<file path="config.mk">
export PLATFORM = ihp-sg13g2
export DESIGN_NAME = ps2_keyboard_ctrl
export DESIGN_NICKNAME = d
export VERILOG_FILES = /design/src/rtl/ps2_pkg.sv /design/src/rtl/ps2_keymap.sv /design/src/rtl/ps2_keyboard_ctrl.sv
export SDC_FILE = /design/constraint.sdc
export NUM_CORES = 1
export LEC_CHECK = 0
export BUFFER_PORTS_ARGS = -buffer_cell sg13g2_buf_2
export CORE_MARGIN = 22
export CORE_UTILIZATION = 57
export DETAILED_ROUTE_END_ITERATION = 7
export PLACE_DENSITY = 0.9
export SLEW_MARGIN = 20
export SYNTH_ARGS = -nofsm -noshare
export SYNTH_HDL_FRONTEND = slang
export SYNTH_HIERARCHICAL = 1
export SYNTH_SLANG_ARGS = --single-unit
</file>
<file path="constraint.sdc">
create_clock -name i_clock -period 2.1 [get_ports i_clock]
set_input_delay 0.42 -clock i_clock [delete_from_list [all_inputs] [get_ports i_clock]]
set_output_delay 0.42 -clock i_clock [all_outputs]
set_load 0.005 [all_outputs]
</file>
<file path="src/rtl/ps2_pkg.sv">
// ps2_pkg -- shared definitions for the PS/2 keyboard controller.
//   ps2_state_e : prefix FSM state encoding
//   SC_*        : scan-code-set-2 prefix and shift constants
//   KEY_*       : Hack key codes 128..152 for non-printing keys
package ps2_pkg;

  typedef enum logic [2:0] {
    ST_IDLE,
    ST_EXT,
    ST_BRK,
    ST_EXT_BRK,
    ST_SKIP
  } ps2_state_e;

  localparam logic [7:0] SC_EXT    = 8'hE0;
  localparam logic [7:0] SC_BRK    = 8'hF0;
  localparam logic [7:0] SC_PAUSE  = 8'hE1;
  localparam logic [7:0] SC_LSHIFT = 8'h12;
  localparam logic [7:0] SC_RSHIFT = 8'h59;

  // Bytes that follow E1 in the pause make/break sequence.
  localparam logic [2:0] PAUSE_SKIP = 3'd7;

  localparam logic [15:0] KEY_ENTER = 16'd128;
  localparam logic [15:0] KEY_BKSP  = 16'd129;
  localparam logic [15:0] KEY_LEFT  = 16'd130;
  localparam logic [15:0] KEY_UP    = 16'd131;
  localparam logic [15:0] KEY_RIGHT = 16'd132;
  localparam logic [15:0] KEY_DOWN  = 16'd133;
  localparam logic [15:0] KEY_HOME  = 16'd134;
  localparam logic [15:0] KEY_END   = 16'd135;
  localparam logic [15:0] KEY_PGUP  = 16'd136;
  localparam logic [15:0] KEY_PGDN  = 16'd137;
  localparam logic [15:0] KEY_INS   = 16'd138;
  localparam logic [15:0] KEY_DEL   = 16'd139;
  localparam logic [15:0] KEY_ESC   = 16'd140;
  localparam logic [15:0] KEY_F1    = 16'd141;

endpackage

</file>
<file path="src/rtl/ps2_keymap.sv">
// ps2_keymap -- combinational scan-code-set-2 to Hack key-code translation.
//   ext   : byte was preceded by E0
//   code  : scan code
//   shift : either shift key held
//   key   : Hack key code, 0 when the code is unmapped
module ps2_keymap
  import ps2_pkg::*;
(
  input  logic        ext,
  input  logic [7:0]  code,
  input  logic        shift,
  output logic [15:0] key
);

  logic       letter;
  logic [4:0] idx;
  logic       sym;
  logic [7:0] lo;
  logic [7:0] hi;

  always_comb begin
    key    = '0;
    letter = 1'b0;
    idx    = '0;
    sym    = 1'b0;
    lo     = '0;
    hi     = '0;
    if (ext) begin
      case (code)
        8'h6B:   key = KEY_LEFT;
        8'h75:   key = KEY_UP;
        8'h74:   key = KEY_RIGHT;
        8'h72:   key = KEY_DOWN;
        8'h6C:   key = KEY_HOME;
        8'h69:   key = KEY_END;
        8'h7D:   key = KEY_PGUP;
        8'h7A:   key = KEY_PGDN;
        8'h70:   key = KEY_INS;
        8'h71:   key = KEY_DEL;
        default: key = '0;
      endcase
    end else begin
      case (code)
        // letters, index from 'a'
        8'h1C: begin letter = 1'b1; idx = 5'd0;  end
        8'h32: begin letter = 1'b1; idx = 5'd1;  end
        8'h21: begin letter = 1'b1; idx = 5'd2;  end
        8'h23: begin letter = 1'b1; idx = 5'd3;  end
        8'h24: begin letter = 1'b1; idx = 5'd4;  end
        8'h2B: begin letter = 1'b1; idx = 5'd5;  end
        8'h34: begin letter = 1'b1; idx = 5'd6;  end
        8'h33: begin letter = 1'b1; idx = 5'd7;  end
        8'h43: begin letter = 1'b1; idx = 5'd8;  end
        8'h3B: begin letter = 1'b1; idx = 5'd9;  end
        8'h42: begin letter = 1'b1; idx = 5'd10; end
        8'h4B: begin letter = 1'b1; idx = 5'd11; end
        8'h3A: begin letter = 1'b1; idx = 5'd12; end
        8'h31: begin letter = 1'b1; idx = 5'd13; end
        8'h44: begin letter = 1'b1; idx = 5'd14; end
        8'h4D: begin letter = 1'b1; idx = 5'd15; end
        8'h15: begin letter = 1'b1; idx = 5'd16; end
        8'h2D: begin letter = 1'b1; idx = 5'd17; end
        8'h1B: begin letter = 1'b1; idx = 5'd18; end
        8'h2C: begin letter = 1'b1; idx = 5'd19; end
        8'h3C: begin letter = 1'b1; idx = 5'd20; end
        8'h2A: begin letter = 1'b1; idx = 5'd21; end
        8'h1D: begin letter = 1'b1; idx = 5'd22; end
        8'h22: begin letter = 1'b1; idx = 5'd23; end
        8'h35: begin letter = 1'b1; idx = 5'd24; end
        8'h1A: begin letter = 1'b1; idx = 5'd25; end
        // digits and punctuation: unshifted / shifted ASCII
        8'h16: begin sym = 1'b1; lo = 8'd49; hi = 8'd33;  end
        8'h1E: begin sym = 1'b1; lo = 8'd50; hi = 8'd64;  end
        8'h26: begin sym = 1'b1; lo = 8'd51; hi = 8'd35;  end
        8'h25: begin sym = 1'b1; lo = 8'd52; hi = 8'd36;  end
        8'h2E: begin sym = 1'b1; lo = 8'd53; hi = 8'd37;  end
        8'h36: begin sym = 1'b1; lo = 8'd54; hi = 8'd94;  end
        8'h3D: begin sym = 1'b1; lo = 8'd55; hi = 8'd38;  end
        8'h3E: begin sym = 1'b1; lo = 8'd56; hi = 8'd42;  end
        8'h46: begin sym = 1'b1; lo = 8'd57; hi = 8'd40;  end
        8'h45: begin sym = 1'b1; lo = 8'd48; hi = 8'd41;  end
        8'h0E: begin sym = 1'b1; lo = 8'd96; hi = 8'd126; end
        8'h4E: begin sym = 1'b1; lo = 8'd45; hi = 8'd95;  end
        8'h55: begin sym = 1'b1; lo = 8'd61; hi = 8'd43;  end
        8'h54: begin sym = 1'b1; lo = 8'd91; hi = 8'd123; end
        8'h5B: begin sym = 1'b1; lo = 8'd93; hi = 8'd125; end
        8'h5D: begin sym = 1'b1; lo = 8'd92; hi = 8'd124; end
        8'h4C: begin sym = 1'b1; lo = 8'd59; hi = 8'd58;  end
        8'h52: begin sym = 1'b1; lo = 8'd39; hi = 8'd34;  end
        8'h41: begin sym = 1'b1; lo = 8'd44; hi = 8'd60;  end
        8'h49: begin sym = 1'b1; lo = 8'd46; hi = 8'd62;  end
        8'h4A: begin sym = 1'b1; lo = 8'd47; hi = 8'd63;  end
        8'h29: begin sym = 1'b1; lo = 8'd32; hi = 8'd32;  end
        // control and function keys
        8'h5A: key = KEY_ENTER;
        8'h66: key = KEY_BKSP;
        8'h76: key = KEY_ESC;
        8'h05: key = KEY_F1;
        8'h06: key = KEY_F1 + 16'd1;
        8'h04: key = KEY_F1 + 16'd2;
        8'h0C: key = KEY_F1 + 16'd3;
        8'h03: key = KEY_F1 + 16'd4;
        8'h0B: key = KEY_F1 + 16'd5;
        8'h83: key = KEY_F1 + 16'd6;
        8'h0A: key = KEY_F1 + 16'd7;
        8'h01: key = KEY_F1 + 16'd8;
        8'h09: key = KEY_F1 + 16'd9;
        8'h78: key = KEY_F1 + 16'd10;
        8'h07: key = KEY_F1 + 16'd11;
        default: key = '0;
      endcase
      if (letter) begin
        key = {8'd0, (shift ? 8'd65 : 8'd97) + {3'd0, idx}};
      end else if (sym) begin
        key = {8'd0, (shift ? hi : lo)};
      end
    end
  end

endmodule

</file>
<file path="src/rtl/ps2_keyboard_ctrl.sv">
// ps2_keyboard_ctrl -- turns the PS/2 decoder byte stream into the Hack
// keyboard register value.
//   i_clock      : system clock
//   reset_n      : asynchronous active-low reset
//   i_scan_ready : decoder ready flag, asynchronous to i_clock
//   i_scan_code  : decoder byte, stable while i_scan_ready is high
//   o_key        : Hack code of the held key, 0 when none
//   o_key_event  : one-cycle pulse when o_key changes
//   o_shift      : either shift key held
// Build option: define PS2_KBD_TIMEOUT_EN to abandon a pending prefix after
// TIMEOUT_CYCLES clocks without a byte.
module ps2_keyboard_ctrl
  import ps2_pkg::*;
#(
  parameter int TIMEOUT_CYCLES = 2_000_000
) (
  input  logic        i_clock,
  input  logic        reset_n,
  input  logic        i_scan_ready,
  input  logic [7:0]  i_scan_code,
  output logic [15:0] o_key,
  output logic        o_key_event,
  output logic        o_shift
);

  logic       rdy_sync_p0;
  logic       rdy_sync_p1;
  logic       rdy_prev_p2;
  logic       vld_p3;
  logic [7:0] code_p3;
  logic       rise_p2;

  ps2_state_e state_q, state_nxt;
  logic [2:0]  skip_q, skip_nxt;
  logic [8:0]  held_q, held_nxt;
  logic        shl_q, shl_nxt;
  logic        shr_q, shr_nxt;
  logic [15:0] key_nxt;
  logic        is_make;
  logic        is_brk;
  logic        ext;
  logic        is_lshift;
  logic        is_rshift;
  logic [15:0] map_key;

  // Stages p0..p2: synchronizer and previous-value flop. Reset high so a
  // ready flag already high at reset exit is not seen as a new byte.
  always_ff @(posedge i_clock or negedge reset_n) begin
    if (!reset_n) begin
      rdy_sync_p0 <= 1'b1;
      rdy_sync_p1 <= 1'b1;
      rdy_prev_p2 <= 1'b1;
      vld_p3      <= 1'b0;
    end else begin
      rdy_sync_p0 <= i_scan_ready;
      rdy_sync_p1 <= rdy_sync_p0;
      rdy_prev_p2 <= rdy_sync_p1;
      vld_p3      <= rise_p2;
    end
  end

  assign rise_p2 = rdy_sync_p1 & ~rdy_prev_p2;

  // Stage p3: byte captured with the strobe
  always_ff @(posedge i_clock) begin
    if (rise_p2) begin
      code_p3 <= i_scan_code;
    end
  end

  assign is_lshift = (code_p3 == SC_LSHIFT);
  assign is_rshift = (code_p3 == SC_RSHIFT);

  ps2_keymap u_keymap (
    .ext   (ext),
    .code  (code_p3),
    .shift (o_shift),
    .key   (map_key)
  );

`ifdef PS2_KBD_TIMEOUT_EN
  localparam logic [31:0] TMO_LIM = 32'(TIMEOUT_CYCLES);
  logic [31:0] tmo_q, tmo_nxt;
  logic        tmo_hit;

  assign tmo_hit = !vld_p3 && (state_q != ST_IDLE) && (tmo_q == TMO_LIM);

  always_comb begin
    tmo_nxt = '0;
    if (!vld_p3 && state_q != ST_IDLE && !tmo_hit) begin
      tmo_nxt = tmo_q + 32'd1;
    end
  end

  always_ff @(posedge i_clock or negedge reset_n) begin
    if (!reset_n) begin
      tmo_q <= '0;
    end else begin
      tmo_q <= tmo_nxt;
    end
  end
`else
  // Parameter is kept in the port list so both builds share one interface.
  logic unused_tmo;
  assign unused_tmo = ^TIMEOUT_CYCLES;
`endif

  always_comb begin
    state_nxt = state_q;
    skip_nxt  = skip_q;
    held_nxt  = held_q;
    shl_nxt   = shl_q;
    shr_nxt   = shr_q;
    key_nxt   = o_key;
    is_make   = 1'b0;
    is_brk    = 1'b0;
    ext       = 1'b0;

    if (vld_p3) begin
      case (state_q)
        ST_IDLE: begin
          if (code_p3 == SC_EXT) begin
            state_nxt = ST_EXT;
          end else if (code_p3 == SC_BRK) begin
            state_nxt = ST_BRK;
          end else if (code_p3 == SC_PAUSE) begin
            state_nxt = ST_SKIP;
            skip_nxt  = PAUSE_SKIP;
          end else begin
            is_make = 1'b1;
          end
        end
        ST_EXT: begin
          if (code_p3 == SC_BRK) begin
            state_nxt = ST_EXT_BRK;
          end else begin
            is_make   = 1'b1;
            ext       = 1'b1;
            state_nxt = ST_IDLE;
          end
        end
        ST_BRK: begin
          is_brk    = 1'b1;
          state_nxt = ST_IDLE;
        end
        ST_EXT_BRK: begin
          is_brk    = 1'b1;
          ext       = 1'b1;
          state_nxt = ST_IDLE;
        end
        ST_SKIP: begin
          skip_nxt = skip_q - 3'd1;
          if (skip_q == 3'd1) begin
            state_nxt = ST_IDLE;
          end
        end
        default: state_nxt = ST_IDLE;
      endcase
    end

    // Extended E0 12 / E0 59 are fake shifts and go through the keymap
    // (where they are unmapped) rather than touching the shift state.
    if (is_make) begin
      if (!ext && is_lshift) begin
        shl_nxt = 1'b1;
      end else if (!ext && is_rshift) begin
        shr_nxt = 1'b1;
      end else if (map_key != '0) begin
        held_nxt = {ext, code_p3};
        key_nxt  = map_key;
      end
    end

    if (is_brk) begin
      if (!ext && is_lshift) begin
        shl_nxt = 1'b0;
      end else if (!ext && is_rshift) begin
        shr_nxt = 1'b0;
      end else if ({ext, code_p3} == held_q) begin
        held_nxt = '0;
        key_nxt  = '0;
      end
    end

`ifdef PS2_KBD_TIMEOUT_EN
    if (tmo_hit) begin
      state_nxt = ST_IDLE;
      skip_nxt  = '0;
    end
`endif
  end

  // Stage p4: registered outputs
  always_ff @(posedge i_clock or negedge reset_n) begin
    if (!reset_n) begin
      state_q     <= ST_IDLE;
      skip_q      <= '0;
      held_q      <= '0;
      shl_q       <= 1'b0;
      shr_q       <= 1'b0;
      o_key       <= '0;
      o_key_event <= 1'b0;
      o_shift     <= 1'b0;
    end else begin
      state_q     <= state_nxt;
      skip_q      <= skip_nxt;
      held_q      <= held_nxt;
      shl_q       <= shl_nxt;
      shr_q       <= shr_nxt;
      o_key       <= key_nxt;
      o_key_event <= (key_nxt != o_key);
      o_shift     <= shl_nxt | shr_nxt;
    end
  end

endmodule
</file>
# Yosys cells after proc, flatten, opt, wreduce, memory -nomap -nowiden
# Cells that the tools add are included.
dict set report classes {
  n_addsub 2
  n_eq_ne 90
  n_mux 61
  n_bitwise 3
  reduce_logical 11
}
# op n
set ops {}
lappend ops {{7-bit one-hot mux with 22 select lines} 2}
lappend ops {{8-bit by 7-bit == test with 1-bit output (second input constant)} 32}
lappend ops {{8-bit by 6-bit == test with 1-bit output (second input constant)} 23}
lappend ops {{16-bit two-way mux} 10}
lappend ops {{5-bit one-hot mux with 25 select lines} 1}
lappend ops {{8-bit one-hot mux with 15 select lines} 1}
lappend ops {{8-bit one-hot mux with 10 select lines} 1}
lappend ops {{9-bit two-way mux} 8}
lappend ops {{8-bit by 5-bit == test with 1-bit output (second input constant)} 8}
lappend ops {{8-bit by 4-bit == test with 1-bit output (second input constant)} 5}
lappend ops {{8-bit by 3-bit == test with 1-bit output (second input constant)} 4}
lappend ops {{8-bit == test (second input constant)} 4}
lappend ops {{26-bit OR reduction} 1}
lappend ops {{1-bit two-way mux} 22}
lappend ops {{22-bit OR reduction} 1}
lappend ops {{3-bit two-way mux} 7}
lappend ops {{16-bit != test} 1}
lappend ops {{16-bit nonzero test} 1}
lappend ops {{9-bit == test} 1}
lappend ops {{3-bit one-hot mux with 3 select lines} 1}
lappend ops {{8-bit by 5-bit adder with 8-bit output} 1}
lappend ops {{8-bit by 1-bit == test with 1-bit output (second input constant)} 1}
lappend ops {{8-bit by 2-bit == test with 1-bit output (second input constant)} 1}
lappend ops {{8-bit two-way mux} 1}
lappend ops {{22 further kinds} 29}
dict set report totals {
  reg_bits 47
  in_bits 11
  out_inout_bits 18
  wordCells 180
}

# Longest topological paths before layout
# Gate-level depths: netlist (run 1).
dict set report logic_depth {
  word_depth 18
  ltp_mapped 16
}

# Modules after synthesis
# The synthesis (run 1) kept the hierarchy.
# mod n_inst cells_each area_each_um2 seq_area_each_um2
set by_module_without_submodules {}
lappend by_module_without_submodules {ps2_keyboard_ctrl 1 278 4757.2 2302.5}
lappend by_module_without_submodules {ps2_keymap 1 315 3013.0 0.0}

# Worst setup path after synthesis (run 1)
# Ideal clock, no wire load.
dict set report synth_path {
  path_type {register -> register}
  from {register code_p3[3]}
  to {register o_key[10]}
  setup_time_ns 0.117
  t_arrival_ns 1.956
  t_required_ns 1.983
  path_slack_ns 0.028
  stages_incl_launch_ff 15
  cell_sequence {dfrbpq_1 > or2_1 > nor4_2 > a21oi_2 > a21oi_1 > nand3b_1 > nor4_1 > a22oi_1 > nor4_1 > nand4_1 > nand3_1 > a21o_1 > buf_8 > buf_16 > a21o_1}
}
dict set report synth_via {
  word_cells_on_any_way 116
}
# item line_no
set synth_lines {}
lappend synth_lines {{start: declaration} ps2_keyboard_ctrl.sv:30} ;# logic [7:0] code_p3;
lappend synth_lines {{start signal: assignment} ps2_keyboard_ctrl.sv:67} ;# code_p3 <= i_scan_code;
lappend synth_lines {{8-bit == test (*)} ps2_keyboard_ctrl.sv:134} ;# if (code_p3 == SC_BRK) begin
lappend synth_lines {{1-bit two-way mux (*)} ps2_keyboard_ctrl.sv:134}
lappend synth_lines {{1-bit one-hot mux with 2 select lines (*)} ps2_keyboard_ctrl.sv:120} ;# case (state_q)
lappend synth_lines {{1-bit two-way mux (*)} ps2_keyboard_ctrl.sv:119} ;# if (vld_p3) begin
lappend synth_lines {{net ext} ps2_keyboard_ctrl.sv:41} ;# logic ext;
lappend synth_lines {{16-bit two-way mux (*)} ps2_keymap.sv:28} ;# if (ext) begin
lappend synth_lines {{net map_key[2]} ps2_keyboard_ctrl.sv:44} ;# logic [15:0] map_key;
lappend synth_lines {{16-bit nonzero test (*)} ps2_keyboard_ctrl.sv:168} ;# end else if (map_key != '0) begin
lappend synth_lines {{16-bit two-way mux (*)} ps2_keyboard_ctrl.sv:168}
lappend synth_lines {{16-bit two-way mux (*)} ps2_keyboard_ctrl.sv:166} ;# end else if (!ext && is_rshift) begin
lappend synth_lines {{16-bit two-way mux (*)} ps2_keyboard_ctrl.sv:164} ;# if (!ext && is_lshift) begin
lappend synth_lines {{16-bit two-way mux (*)} ps2_keyboard_ctrl.sv:163} ;# if (is_make) begin
lappend synth_lines {{16-bit two-way mux} ps2_keyboard_ctrl.sv:179} ;# end else if ({ext, code_p3} == held_q) begin
lappend synth_lines {{16-bit two-way mux} ps2_keyboard_ctrl.sv:177} ;# end else if (!ext && is_rshift) begin
lappend synth_lines {{16-bit two-way mux} ps2_keyboard_ctrl.sv:175} ;# if (!ext && is_lshift) begin
lappend synth_lines {{16-bit two-way mux (*)} ps2_keyboard_ctrl.sv:174} ;# if (is_brk) begin
lappend synth_lines {{net key_nxt[10]} ps2_keyboard_ctrl.sv:38} ;# logic [15:0] key_nxt;
lappend synth_lines {{end signal: assignment} ps2_keyboard_ctrl.sv:210} ;# o_key <= key_nxt;
lappend synth_lines {{end: declaration} ps2_keyboard_ctrl.sv:21} ;# output logic [15:0] o_key,
# The timed path passes the listed nets; every way through them passes the cells marked *. The select of a mux whose other input is x is not followed.
# A chain may end at the register's enable or synchronous reset.

# Final worst setup path (run 1)
dict set report layout_path {
  from {register code_p3[0]}
  to {register held_q[3]}
}
dict set report layout_via {
  elab_chain_len 16
  word_cells_on_any_way 116
}
# item line_no
set layout_rtl {}
lappend layout_rtl {{parallel branches: the longest is 6 deep, another holds 8-bit by 5-bit adder with 8-bit output} -}
lappend layout_rtl {{16-bit two-way mux (*)} ps2_keymap.sv:28}
lappend layout_rtl {{net map_key[3]} ps2_keyboard_ctrl.sv:44}
lappend layout_rtl {{16-bit nonzero test (*)} ps2_keyboard_ctrl.sv:168}
lappend layout_rtl {{9-bit two-way mux (*)} ps2_keyboard_ctrl.sv:168}
lappend layout_rtl {{9-bit two-way mux (*)} ps2_keyboard_ctrl.sv:166}
lappend layout_rtl {{9-bit two-way mux (*)} ps2_keyboard_ctrl.sv:164}
lappend layout_rtl {{9-bit two-way mux (*)} ps2_keyboard_ctrl.sv:163}
lappend layout_rtl {{9-bit two-way mux} ps2_keyboard_ctrl.sv:179}
lappend layout_rtl {{9-bit two-way mux} ps2_keyboard_ctrl.sv:177}
lappend layout_rtl {{9-bit two-way mux} ps2_keyboard_ctrl.sv:175}
lappend layout_rtl {{9-bit two-way mux (*)} ps2_keyboard_ctrl.sv:174}
lappend layout_rtl {{net held_nxt[3]} ps2_keyboard_ctrl.sv:35} ;# logic [8:0] held_q, held_nxt;
lappend layout_rtl {{end signal: assignment} ps2_keyboard_ctrl.sv:207} ;# held_q <= held_nxt;
lappend layout_rtl {{end: declaration} ps2_keyboard_ctrl.sv:35}
# Mark *: on every way through the listed nets, which the timed path passes. The select of a mux whose other input is x is not followed.

==> impl_metrics.py, run 1 <==
metrics = {
    "finish": {
        "nNetsFinal": 861,
        "drive_gt1_share_pct": 18.73,
        "area_growth_pct": 31.78,
        "fill_cells": 550,
        "antenna_cells": 0,
    },
    "cts": {
        "htreeDepth": 3,
        "path_clk_slew_ns": 0.06,
        "tritoncts": "built",
        "clock_path_buffers": 2,
        "clkSinkCount": 47,
        "cts_buffers": 9,
        "root_buffer": "buf_4",
        "clock_latency_ns": 0.25,
    },
    "setup_path": {
        "r2r_setup_slack_ns": -0.21,
        "r2r-end": "held_q[3]",
        "path_delay_family": "simple AND/OR/NAND/NOR gates",
        "crit_path_cell_trace": "buf_8, buf_2, nand2b_2, buf_1, o21ai_1, a221oi_1, a21oi_1, nor4_2, a22oi_1, nor4_2, nand4_1, nand3_1, buf_2, buf_8, mux2_1, and2_1",
        "reg2reg_depth": 16,
        "crit_path_start_kind": "flip-flop",
        "arrival_ns": 2.44,
        "cp_data_required_time_ns": 2.23,
        "crit_slowest_cell": "nor4_2",
        "r2r_start": "code_p3[0]",
        "crit_path_end_kind": "flip-flop",
        "cp_max_fo": 8,
        "worst-path-buf-inv": 5,
        "path_class": "flip-flop to flip-flop",
        "cpPeakStageDelay_ns": 0.23,
    },
    "sta": {
        "holdWs_ns": 0.2004,
        "tightestPinTransition_ns": 0.3991,
        "drv_fanout": 0,
        "fin_skew_ns": 0.01192,
        "fmax_mhz": 432.6,
        "fin_ws_ns": -0.2116,
        "finalCritPeriodShare_pct": 110.1,
        "relSlewSlack_pct": 84.08,
        "setup_viol": 26,
        "rsz0062_at_grt": "true",
        "maxSlewViolCount": 0,
        "finalCriticalPeriod_ns": 2.312,
        "hold_viol": 0,
    },
    "global_route": {
        "track_usage_pct": 11.15,
        "grt_pass1_wl_um": 33850,
        "grt_pass1_vias": 5248,
        "grt_overflow": 0,
        "grt_start_max_net_pins": 9,
        "antenna_found_initial": 0,
    },
    "worst_hold_path": {
        "min_path_cells": 0,
        "hold_class": "flip-flop to flip-flop",
        "min_to": "rdy_sync_p1",
        "min_from": "rdy_sync_p0",
    },
    "synth": {
        "synthesis.area_mm2": 0.007771,
        "yosysTopAreaCellShare_pct": 29.63,
        "ys_seq_area_share_pct": 29.63,
        "avgSynthCellArea_um2": 13.10,
        "synth_area_leaders": "dfrbpq_1 (30%), o21ai_1 (8.4%), nor2_1 (5.9%)",
        "synthCells": 593,
        "synth_cell_types": 40,
        "synth_top_cell_by_area": "dfrbpq_1",
        "ys_ff_latch": 47,
        "yosysWarningCount": 4,
    },
    "route": {
        "dr.pass1.iters": 5,
        "drc": 0,
        "antenna_left": 0,
        "wire_per_inst_um": 28.47,
        "vias": 6058,
        "drt_wl_total_um": 24170,
        "vias_per_cell": 7.135,
        "dr.first_iter.drc_count": 807,
    },
    "power_and_ir_drop": {
        "ir_drop_uv": 4401,
        "p_per_area_mw_per_mm2": 328.9,
        "leakagePower_nw": 269.4,
    },
    "job": {
        "max-cap-violations": 0,
    },
    "floorplanning": {
        "die_w_um": 160.8,
        "rows": 30,
        "initial_utilization_pct": 58.75,
        "die_y_um": 160.8,
        "io_pins": 29,
        "nWellTaps": 0,
        "die_area_mm2": 0.02584,
        "coreArea_mm2": 0.01323,
    },
    "placement": {
        "preCtsSetupSlack_ns": -0.2020,
        "gp_congestion": 0.6142,
        "dp_hpwl_um": 16670,
        "port_buffers": 28,
    },
    "status": {
        "status": "finished, violations left",
        "violations": "negative setup slack",
    },
}
[state kept, by name, summed over array words and instances (netlist names), 3 cells and up]
register,count
skip_q,3
o_key,16
held_q,9
state_q,3
code_p3,8
[metal layers]
metal / routed length, um / track usage (%) / vias to the layer above
Metal1: - / - / 2625
Metal2: 10680 / 29.56 / 2732
Metal3: 9018 / 15.44 / 671
Metal4: 4308 / 1.518 / 30
Metal5: 165 / 0 / -
[worst register-to-register path: cells and delay by family, from the launching register on]
| family | cells | stage delay [ns] |
|---|---|---|
| buffers and inverters | 5 | 0.49 |
| muxes | 1 | 0.15 |
| and+or+nand+nor | 6 | 0.82 |
| DFF | 1 | 0.21 |
| AOI/OAI and AO/OA | 4 | 0.53 |
[worst max-delay path by stage]
stage                    start        end  slack, ns  cells past startpoint
floorplan           code_p3[3]  o_key[10]       0.03                     14
global placement    code_p3[5]   o_key[7]      -0.12                     15
detailed placement  code_p3[5]   o_key[5]      -0.20                     15
CTS                 code_p3[5]   o_key[5]      -0.03                     14
global route        code_p3[5]  held_q[3]      -0.32                     15
finish              code_p3[0]  held_q[3]      -0.21                     16
[cell type report]
cell class,count,area (um2),share of cell area [%]
inverter,19,108.9,1.063
sequential,47,2317,22.63
clock inverter,1,5.443,0.05315
clock buffer,9,130.6,1.276
timing repair buffer,274,2615,25.53
multi-input combinational,483,4948,48.32
tie,16,116.1,1.134
[per-stage QoR]
stage	setup TNS, ns	util (%)	power [W]	std cells	instance area (um2)
after floorplan	0	-	0.002245	607	7873
final	-4.384	77.42	0.003369	849	10240
after global routing	-7.025	77.42	0.003510	849	10240
after global placement	-2.565	69.18	0.002634	787	9150
after detailed placement	-4.381	69.18	0.002700	787	9150
after CTS	-0.2066	74.54	0.003183	825	9859
[what timing repair did]
action	CTS	global route
gates cloned	0	0
resized for setup	56	30
pin swaps	34	32
hold buffers	0	0
setup endpoints to repair	26	26
setup buffers	28	26
[cells by family (layout without fill, tap and decap cells)]
group | count (synthesis) | after routing | share of synthesized area (%)
other | 2 | 16 | 0.1868
muxes | 13 | 13 | 3.036
buffers and inverters | 61 | 303 | 8.756
DFF | 47 | 47 | 29.63
AOI/OAI and AO/OA | 156 | 156 | 20.28
xor gates and xnor gates | 15 | 15 | 2.802
and+or+nand+nor | 299 | 299 | 35.31
[report_power, final]
group / switching [W] / total (W) / internal (W)
sequential: 0.000111 / 0.00154 / 0.00143
clock: 0.000213 / 0.000373 / 0.000159
combinational: 0.000773 / 0.00146 / 0.000686
[synthesized netlist by cell type]
cell,instances
buf_4,3
nand2_2,2
inv_2,1
nand2b_1,15
nor3_1,15
o21ai_1,72
nor2_2,5
nand3b_1,5
tiehi,1
nand2b_2,2
xnor2_1,11
buf_16,2
xor2_1,4
nor2b_1,32
buf_8,9
or3_1,1
and4_1,2
nor4_2,2
and3_1,3
or2_1,10
buf_2,14
a221oi_1,6
nor4_1,21
or2_2,2
buf_1,14
a22oi_1,22
and2_1,21
mux2_1,13
tielo,1
nand2_1,44
nor2b_2,9
nor2_1,63
inv_1,18
dfrbpq_1,47
a21oi_1,32
nand3_1,19
nor3_2,2
a21oi_2,1
nand4_1,24
a21o_1,23
[layout by cell type, fill, tap and decap left out, types with 19 or more instances in the layout]
| cell | n |
|---|---|
| and2_1 | 20 |
| dfrbpq_1 | 39 |
| buf_1 | 192 |
| buf_8 | 26 |
| nand4_1 | 24 |
| buf_2 | 49 |
| o21ai_1 | 72 |
| a21o_1 | 22 |
| nor2_1 | 57 |
| nor2b_1 | 30 |
| nand3_1 | 19 |
| a21oi_1 | 29 |
| a22oi_1 | 22 |
| nand2_1 | 37 |
Power figures use the tool's default switching activity.
==> run 2: changes to the inputs <==
--- a/config.mk
+++ b/config.mk
@@ -7,9 +7,9 @@
 export LEC_CHECK = 0
 export BUFFER_PORTS_ARGS = -buffer_cell sg13g2_buf_2
 export CORE_MARGIN = 22
-export CORE_UTILIZATION = 57
+export CORE_UTILIZATION = 40
 export DETAILED_ROUTE_END_ITERATION = 7
-export PLACE_DENSITY = 0.9
+export PLACE_DENSITY = 0.7
 export SLEW_MARGIN = 20
 export SYNTH_ARGS = -nofsm -noshare
 export SYNTH_HDL_FRONTEND = slang
==> run 2 against run 1 <==
Worst hold slack lost 0.0044 ns. Critical path depth stayed put. Via count decreased by 6.2%. Count of clock-buffer cells in the layout unchanged. The run still ends with negative setup slack unresolved.
==> impl_metrics.py, run 2 (synthesized netlist as in run 1, its figures left out) <==
metrics = {
    "status": {
        "status": "finished, violations left",
        "violations": "negative setup slack",
    },
    "floorplanning": {
        "die_w_um": 183.4,
        "die_y_um": 183.4,
        "rows": 36,
        "coreArea_mm2": 0.01894,
        "initial_utilization_pct": 41.02,
        "nWellTaps": 0,
        "die_area_mm2": 0.03363,
        "io_pins": 29,
    },
    "finish": {
        "area_growth_pct": 34.88,
        "largest_register_ffs": 16,
        "fill_cells": 1081,
        "final-seq-area_mm2": 0.002315,
        "mostFrequentLayoutCells": "buf_1 (203), o21ai_1 (72), nor2_1 (59)",
        "nNetsFinal": 877,
        "final_common_cell": "buf_1",
        "antenna_cells": 0,
        "top_regs": "o_key (16), held_q (9), code_p3 (8)",
        "utilization_pct": 55.34,
        "drive_gt1_share_pct": 18.84,
        "multiInputGateArea_mm2": 0.004975,
        "top_register": "o_key",
    },
    "route": {
        "dr.pass1.iters": 4,
        "vias_per_cell": 6.571,
        "antenna_left": 0,
        "dr.first_iter.drc_count": 539,
        "wl_metal2_um": 11010,
        "drc": 0,
        "wire_per_inst_um": 25.88,
        "wl_metal4_um": 2237,
        "wl_metal3_um": 8937,
        "vias": 5684,
        "drt_wl_total_um": 22390,
    },
    "setup_path": {
        "reg2reg_depth": 16,
        "crit_path_end_kind": "flip-flop",
        "crit_path_start_kind": "flip-flop",
        "cp_max_fo": 8,
        "arrival_ns": 2.31,
        "cp_data_required_time_ns": 2.16,
        "path_class": "flip-flop to flip-flop",
    },
    "placement": {
        "dp_hpwl_um": 16600,
        "gp_congestion": 0.5842,
        "port_buffers": 28,
    },
    "power_and_ir_drop": {
        "clock_power_share_pct": 15.4,
        "pwr-share-seq_pct": 43.0,
        "power.switching_w": 0.001082,
        "leakagePower_nw": 595.0,
        "ir_drop_uv": 3312,
        "p_per_area_mw_per_mm2": 339.1,
        "internal-power_w": 0.002471,
        "total_power_w": 0.003554,
        "power_frac_comb_pct": 41.6,
        "p_sw_share_pct": 30.44,
    },
    "cts": {
        "cts_buffers": 9,
        "tritoncts": "built",
        "clkSinkCount": 47,
        "root_buffer": "buf_8",
        "clock_latency_ns": 0.18,
        "clock_path_buffers": 2,
        "holdBufCountCts": 0,
        "path_clk_slew_ns": 0.03,
        "htreeDepth": 3,
    },
    "global_route": {
        "grt_overflow": 0,
        "track_usage_pct": 8.413,
        "grt_start_max_net_pins": 9,
        "grt_pass1_wl_um": 33220,
        "metal4_usage_pct": 0.3358,
        "grt_pass1_vias": 5216,
        "metal3_usage_pct": 12.23,
        "antenna_found_initial": 0,
        "use_metal2_pct": 22.24,
        "top_usage_layer": "Metal2",
    },
    "sta": {
        "fmax_mhz": 445.7,
        "fin_skew_ns": 0.006144,
        "rsz0062_at_grt": "true",
        "finalCriticalPeriod_ns": 2.244,
        "hold_viol": 0,
        "tightestPinTransition_ns": 0.3456,
        "finalCritPeriodShare_pct": 106.8,
        "drv_fanout": 0,
        "fin_ws_ns": -0.1436,
        "setup_viol": 25,
        "relSlewSlack_pct": 86.22,
        "maxSlewViolCount": 0,
    },
    "worst_hold_path": {
        "min_path_cells": 0,
        "hold_class": "flip-flop to flip-flop",
    },
    "job": {
        "max-cap-violations": 0,
    },
}
[run 2: cell types whose count changed in the layout (fill, tap and decap cells not counted), sizes merged]
cell,before,now
buf,283,299
[run 2: power by group through the flow]
| stage | Clock, W | Sequential [W] | Combinational (W) |
|---|---|---|---|
| after floorplan | 0 | 0.00152 | 0.000724 |
| after global placement | 0 | 0.00152 | 0.00115 |
| after detailed placement | 0 | 0.00152 | 0.00118 |
| after CTS | 0.000552 | 0.00152 | 0.00136 |
| after global routing | 0.000586 | 0.00154 | 0.00158 |
| final | 0.000548 | 0.00153 | 0.00148 |
[run 2: final cells by class]
cell class	instances	share of cell area, %
Clock inverter	1	0.05193
Inverter	19	1.056
Multi-Input combinational cell	483	47.46
Clock buffer	9	2.025
Sequential cell	47	22.09
Timing Repair Buffer	290	26.21
Tie cell	16	1.108
[run 2: path summary, 6_finish.rpt]
kind | startpoint | endpoint | slack (ns)
setup / recovery | code_p3[6] | o_key[6] | -0.14
hold / removal | rdy_sync_p0 | rdy_sync_p1 | 0.20
setup reg to reg | code_p3[6] | o_key[6] | -0.14
hold reg to reg | rdy_sync_p0 | rdy_sync_p1 | 0.20
max in group asynchronous | reset_n | skip_q[1] | 1.16
min in group asynchronous | reset_n | o_key[13] | 0.47
[run 2: per-layer routing]
metal / part of all wire, % / up-vias
Metal4: 10 / 23
Metal1: - / 2659
Metal3: 40 / 415
Metal5: 0.90 / -
Metal2: 49 / 2587
[run 2: timing repair]
action                     in CTS  in global routing
resized for setup              83                 28
setup endpoints to repair      26                 26
setup buffers                  42                 18
pin swaps                      52                 21
[run 2: stage by stage]
| stage | instance area (um2) | setup TNS (ns) | cells | setup WS [ns] | hold WS (ns) |
|---|---|---|---|---|---|
| detailed placement | 9184 | -6.326 | 800 | -0.2829 | 0.1863 |
| floorplan | 7873 | 0 | 607 | 0.02765 | 0.1836 |
| finish | 10480 | -2.887 | 865 | -0.1436 | 0.1961 |
| global route | 10480 | -5.012 | 865 | -0.2261 | 0.2038 |
| global placement | 9184 | -4.589 | 800 | -0.2094 | 0.1924 |
| CTS | 10170 | -0.6982 | 848 | -0.04469 | 0.2004 |
[run 2: worst max-delay path: stages (launching register included)]
cell and delay [ns]:
dfrbpq_2 0.19, buf_8 0.09, or2_1 0.13, buf_1 0.10
buf_1 0.10, nor2_2 0.09, nand4_1 0.16, and3_1 0.14
and4_1 0.11, a221oi_1 0.15, buf_2 0.13, nor4_2 0.05
nand4_1 0.05, nand3_1 0.16, a21o_2 0.24, buf_8 0.11
a21o_1 0.12
==> run 3: changes to the inputs <==
--- a/config.mk
+++ b/config.mk
@@ -9,7 +9,7 @@
 export CORE_MARGIN = 22
 export CORE_UTILIZATION = 40
 export DETAILED_ROUTE_END_ITERATION = 7
-export PLACE_DENSITY = 0.7
+export PLACE_DENSITY = 0.67
 export SLEW_MARGIN = 20
 export SYNTH_ARGS = -nofsm -noshare
 export SYNTH_HDL_FRONTEND = slang
==> constraint.sdc (replaced) <==
create_clock -name i_clock -period 2.3 [get_ports i_clock]
set_input_delay 0.46 -clock i_clock [delete_from_list [all_inputs] [get_ports i_clock]]
set_output_delay 0.46 -clock i_clock [all_outputs]
set_load 0.005 [all_outputs]
==> run 3 against run 2 <==
The flow now finishes without violations. First-iteration DRC count decreased by 12%. Count of clock-buffer cells in the layout unchanged. Cell area decreased by 11%. Critical path type unchanged.
==> impl_metrics.py, run 3 (synthesized netlist as in run 1, its figures left out) <==
metrics = {
    "sta": {
        "rsz0062_at_grt": "true",
        "finalCriticalPeriod_ns": 2.287,
        "finalCritPeriodShare_pct": 99.43,
        "fmax_mhz": 437.3,
        "drv_fanout": 0,
        "fin_skew_ns": 0.004575,
        "setup_viol": 0,
        "maxSlewViolCount": 0,
        "hold_viol": 0,
        "relSlewSlack_pct": 84.41,
        "tightestPinTransition_ns": 0.3909,
        "holdWs_ns": 0.1951,
    },
    "finish": {
        "antenna_cells": 0,
        "top_regs": "o_key (16), held_q (9), code_p3 (8)",
        "final_common_cell": "buf_1",
        "mostFrequentLayoutCells": "buf_1 (108), o21ai_1 (72), nor2_1 (56)",
        "top_register": "o_key",
        "nNetsFinal": 756,
        "utilization_pct": 49.09,
        "drive_gt1_share_pct": 19.49,
        "largest_register_ffs": 16,
        "area_growth_pct": 19.66,
    },
    "route": {
        "wl_metal2_um": 9594,
        "wl_metal3_um": 8131,
        "wire_per_inst_um": 27.15,
        "antenna_left": 0,
        "dr.first_iter.drc_count": 473,
        "vias_per_cell": 6.991,
        "drc": 0,
        "dr.pass1.iters": 6,
        "wl_metal4_um": 2378,
        "drt_wl_total_um": 20200,
        "vias": 5201,
    },
    "worst_hold_path": {
        "hold_class": "flip-flop to flip-flop",
        "min_path_cells": 0,
        "min_from": "rdy_sync_p0",
        "min_to": "rdy_sync_p1",
    },
    "global_route": {
        "grt_pass1_vias": 4659,
        "track_usage_pct": 7.593,
        "grt_pass1_wl_um": 30040,
        "grt_overflow": 0,
        "grt_start_max_net_pins": 9,
        "antenna_found_initial": 0,
    },
    "cts": {
        "tritoncts": "built",
        "path_clk_slew_ns": 0.03,
        "clkSinkCount": 47,
        "cts_buffers": 9,
        "htreeDepth": 3,
        "root_buffer": "buf_8",
        "clock_path_buffers": 2,
        "clock_latency_ns": 0.18,
    },
    "power_and_ir_drop": {
        "leakagePower_nw": 654.2,
        "ir_drop_uv": 3632,
        "power_frac_comb_pct": 37.3,
        "clock_power_share_pct": 16.5,
        "pwr-share-seq_pct": 46.3,
        "p_per_area_mw_per_mm2": 325.7,
        "power.switching_w": 0.0009266,
        "p_sw_share_pct": 30.60,
        "internal-power_w": 0.002101,
    },
    "setup_path": {
        "cp_max_fo": 8,
        "reg2reg_depth": 16,
        "crit_path_start_kind": "flip-flop",
        "r2r-end": "held_q[4]",
        "crit_path_end_kind": "flip-flop",
        "r2r_start": "code_p3[1]",
        "path_class": "flip-flop to flip-flop",
        "r2r_setup_slack_ns": 0.01,
        "cp_data_required_time_ns": 2.35,
        "arrival_ns": 2.34,
    },
    "floorplanning": {
        "nWellTaps": 0,
        "die_y_um": 183.4,
        "initial_utilization_pct": 41.02,
        "rows": 36,
        "die_area_mm2": 0.03363,
        "io_pins": 29,
        "die_w_um": 183.4,
        "coreArea_mm2": 0.01894,
    },
    "job": {
        "max-cap-violations": 0,
    },
    "placement": {
        "gp_congestion": 0.5570,
        "dp_hpwl_um": 15630,
        "port_buffers": 28,
    },
    "status": {
        "status": "finished clean",
    },
}
-- run 3: cell types whose count changed in the layout (fill, tap and decap cells not counted), sizes merged --
cell  before  now
buf      299  178
-- run 3: power by group through the flow --
stage               clock (W)  sequential, W  combinational (W)
finish               0.000498        0.00140            0.00113
global placement            0        0.00140           0.000943
global route         0.000535        0.00142            0.00121
detailed placement          0        0.00141           0.000958
CTS                  0.000506        0.00140           0.000976
floorplan                   0        0.00139           0.000661
-- run 3: what timing repair did --
item / 4_1_cts / 5_1_grt
resized for setup: 8 / 68
gates cloned: 0 / 0
hold buffers: 0 / 0
endpoints found under the setup margin: 25 / 26
pin swaps: 2 / 42
hold endpoints to repair: 0 / 0
setup buffers: 2 / 46
-- run 3: layout make-up --
cell class	count	area, um2
inverter	19	107.1
tie	16	116.1
clock inverter	1	5.443
clock buffer	9	212.3
fill	1130	9644
timing repair buffer	169	1553
sequential	47	2317
multi-input combinational	483	4988
-- run 3: worst max-delay path: stages (launching register included) --
cell	delay, ns
dfrbpq_2	0.21
buf_8	0.09
buf_8	0.09
buf_2	0.10
nand2_2	0.08
nor2_2	0.06
buf_4	0.08
a22oi_1	0.14
a22oi_1	0.15
nor4_2	0.18
a22oi_1	0.16
nor4_2	0.19
nand4_1	0.14
nand3_1	0.10
a21o_2	0.17
buf_2	0.10
a21o_1	0.11
-- run 3: per-layer routing --
metal / share of wire (%) / global-route usage [%] / vias to the layer above
Metal5: 0.46 / 0 / -
Metal4: 12 / 0.9670 / 26
Metal3: 40 / 11.01 / 406
Metal2: 48 / 19.53 / 2349
Metal1: - / - / 2420
-- run 3: how the worst max path moves through the flow --
stage	cells past startpoint	slack (ns)	endpoint	start
2_1_floorplan	14	0.23	o_key[10]	code_p3[3]
3_3_place_gp	14	-0.09	held_q[1]	code_p3[7]
3_5_place_dp	13	-0.14	o_key[3]	code_p3[7]
4_1_cts	14	0.02	o_key[3]	code_p3[1]
5_1_grt	13	-0.12	o_key[3]	code_p3[4]
6_report	16	0.01	held_q[4]	code_p3[1]
-- run 3: per-stage QoR --
step	instances	TNS, ns	power (W)	cell area, um2	setup slack, ns
after floorplan	607	0	0.002050	7873	0.2276
after global placement	689	-1.539	0.002344	8368	-0.08777
after detailed placement	689	-2.960	0.002365	8368	-0.1404
after CTS	701	0	0.002880	8662	0.01863
after global routing	744	-2.335	0.003165	9299	-0.1159
final	744	0	0.003028	9299	0.01322
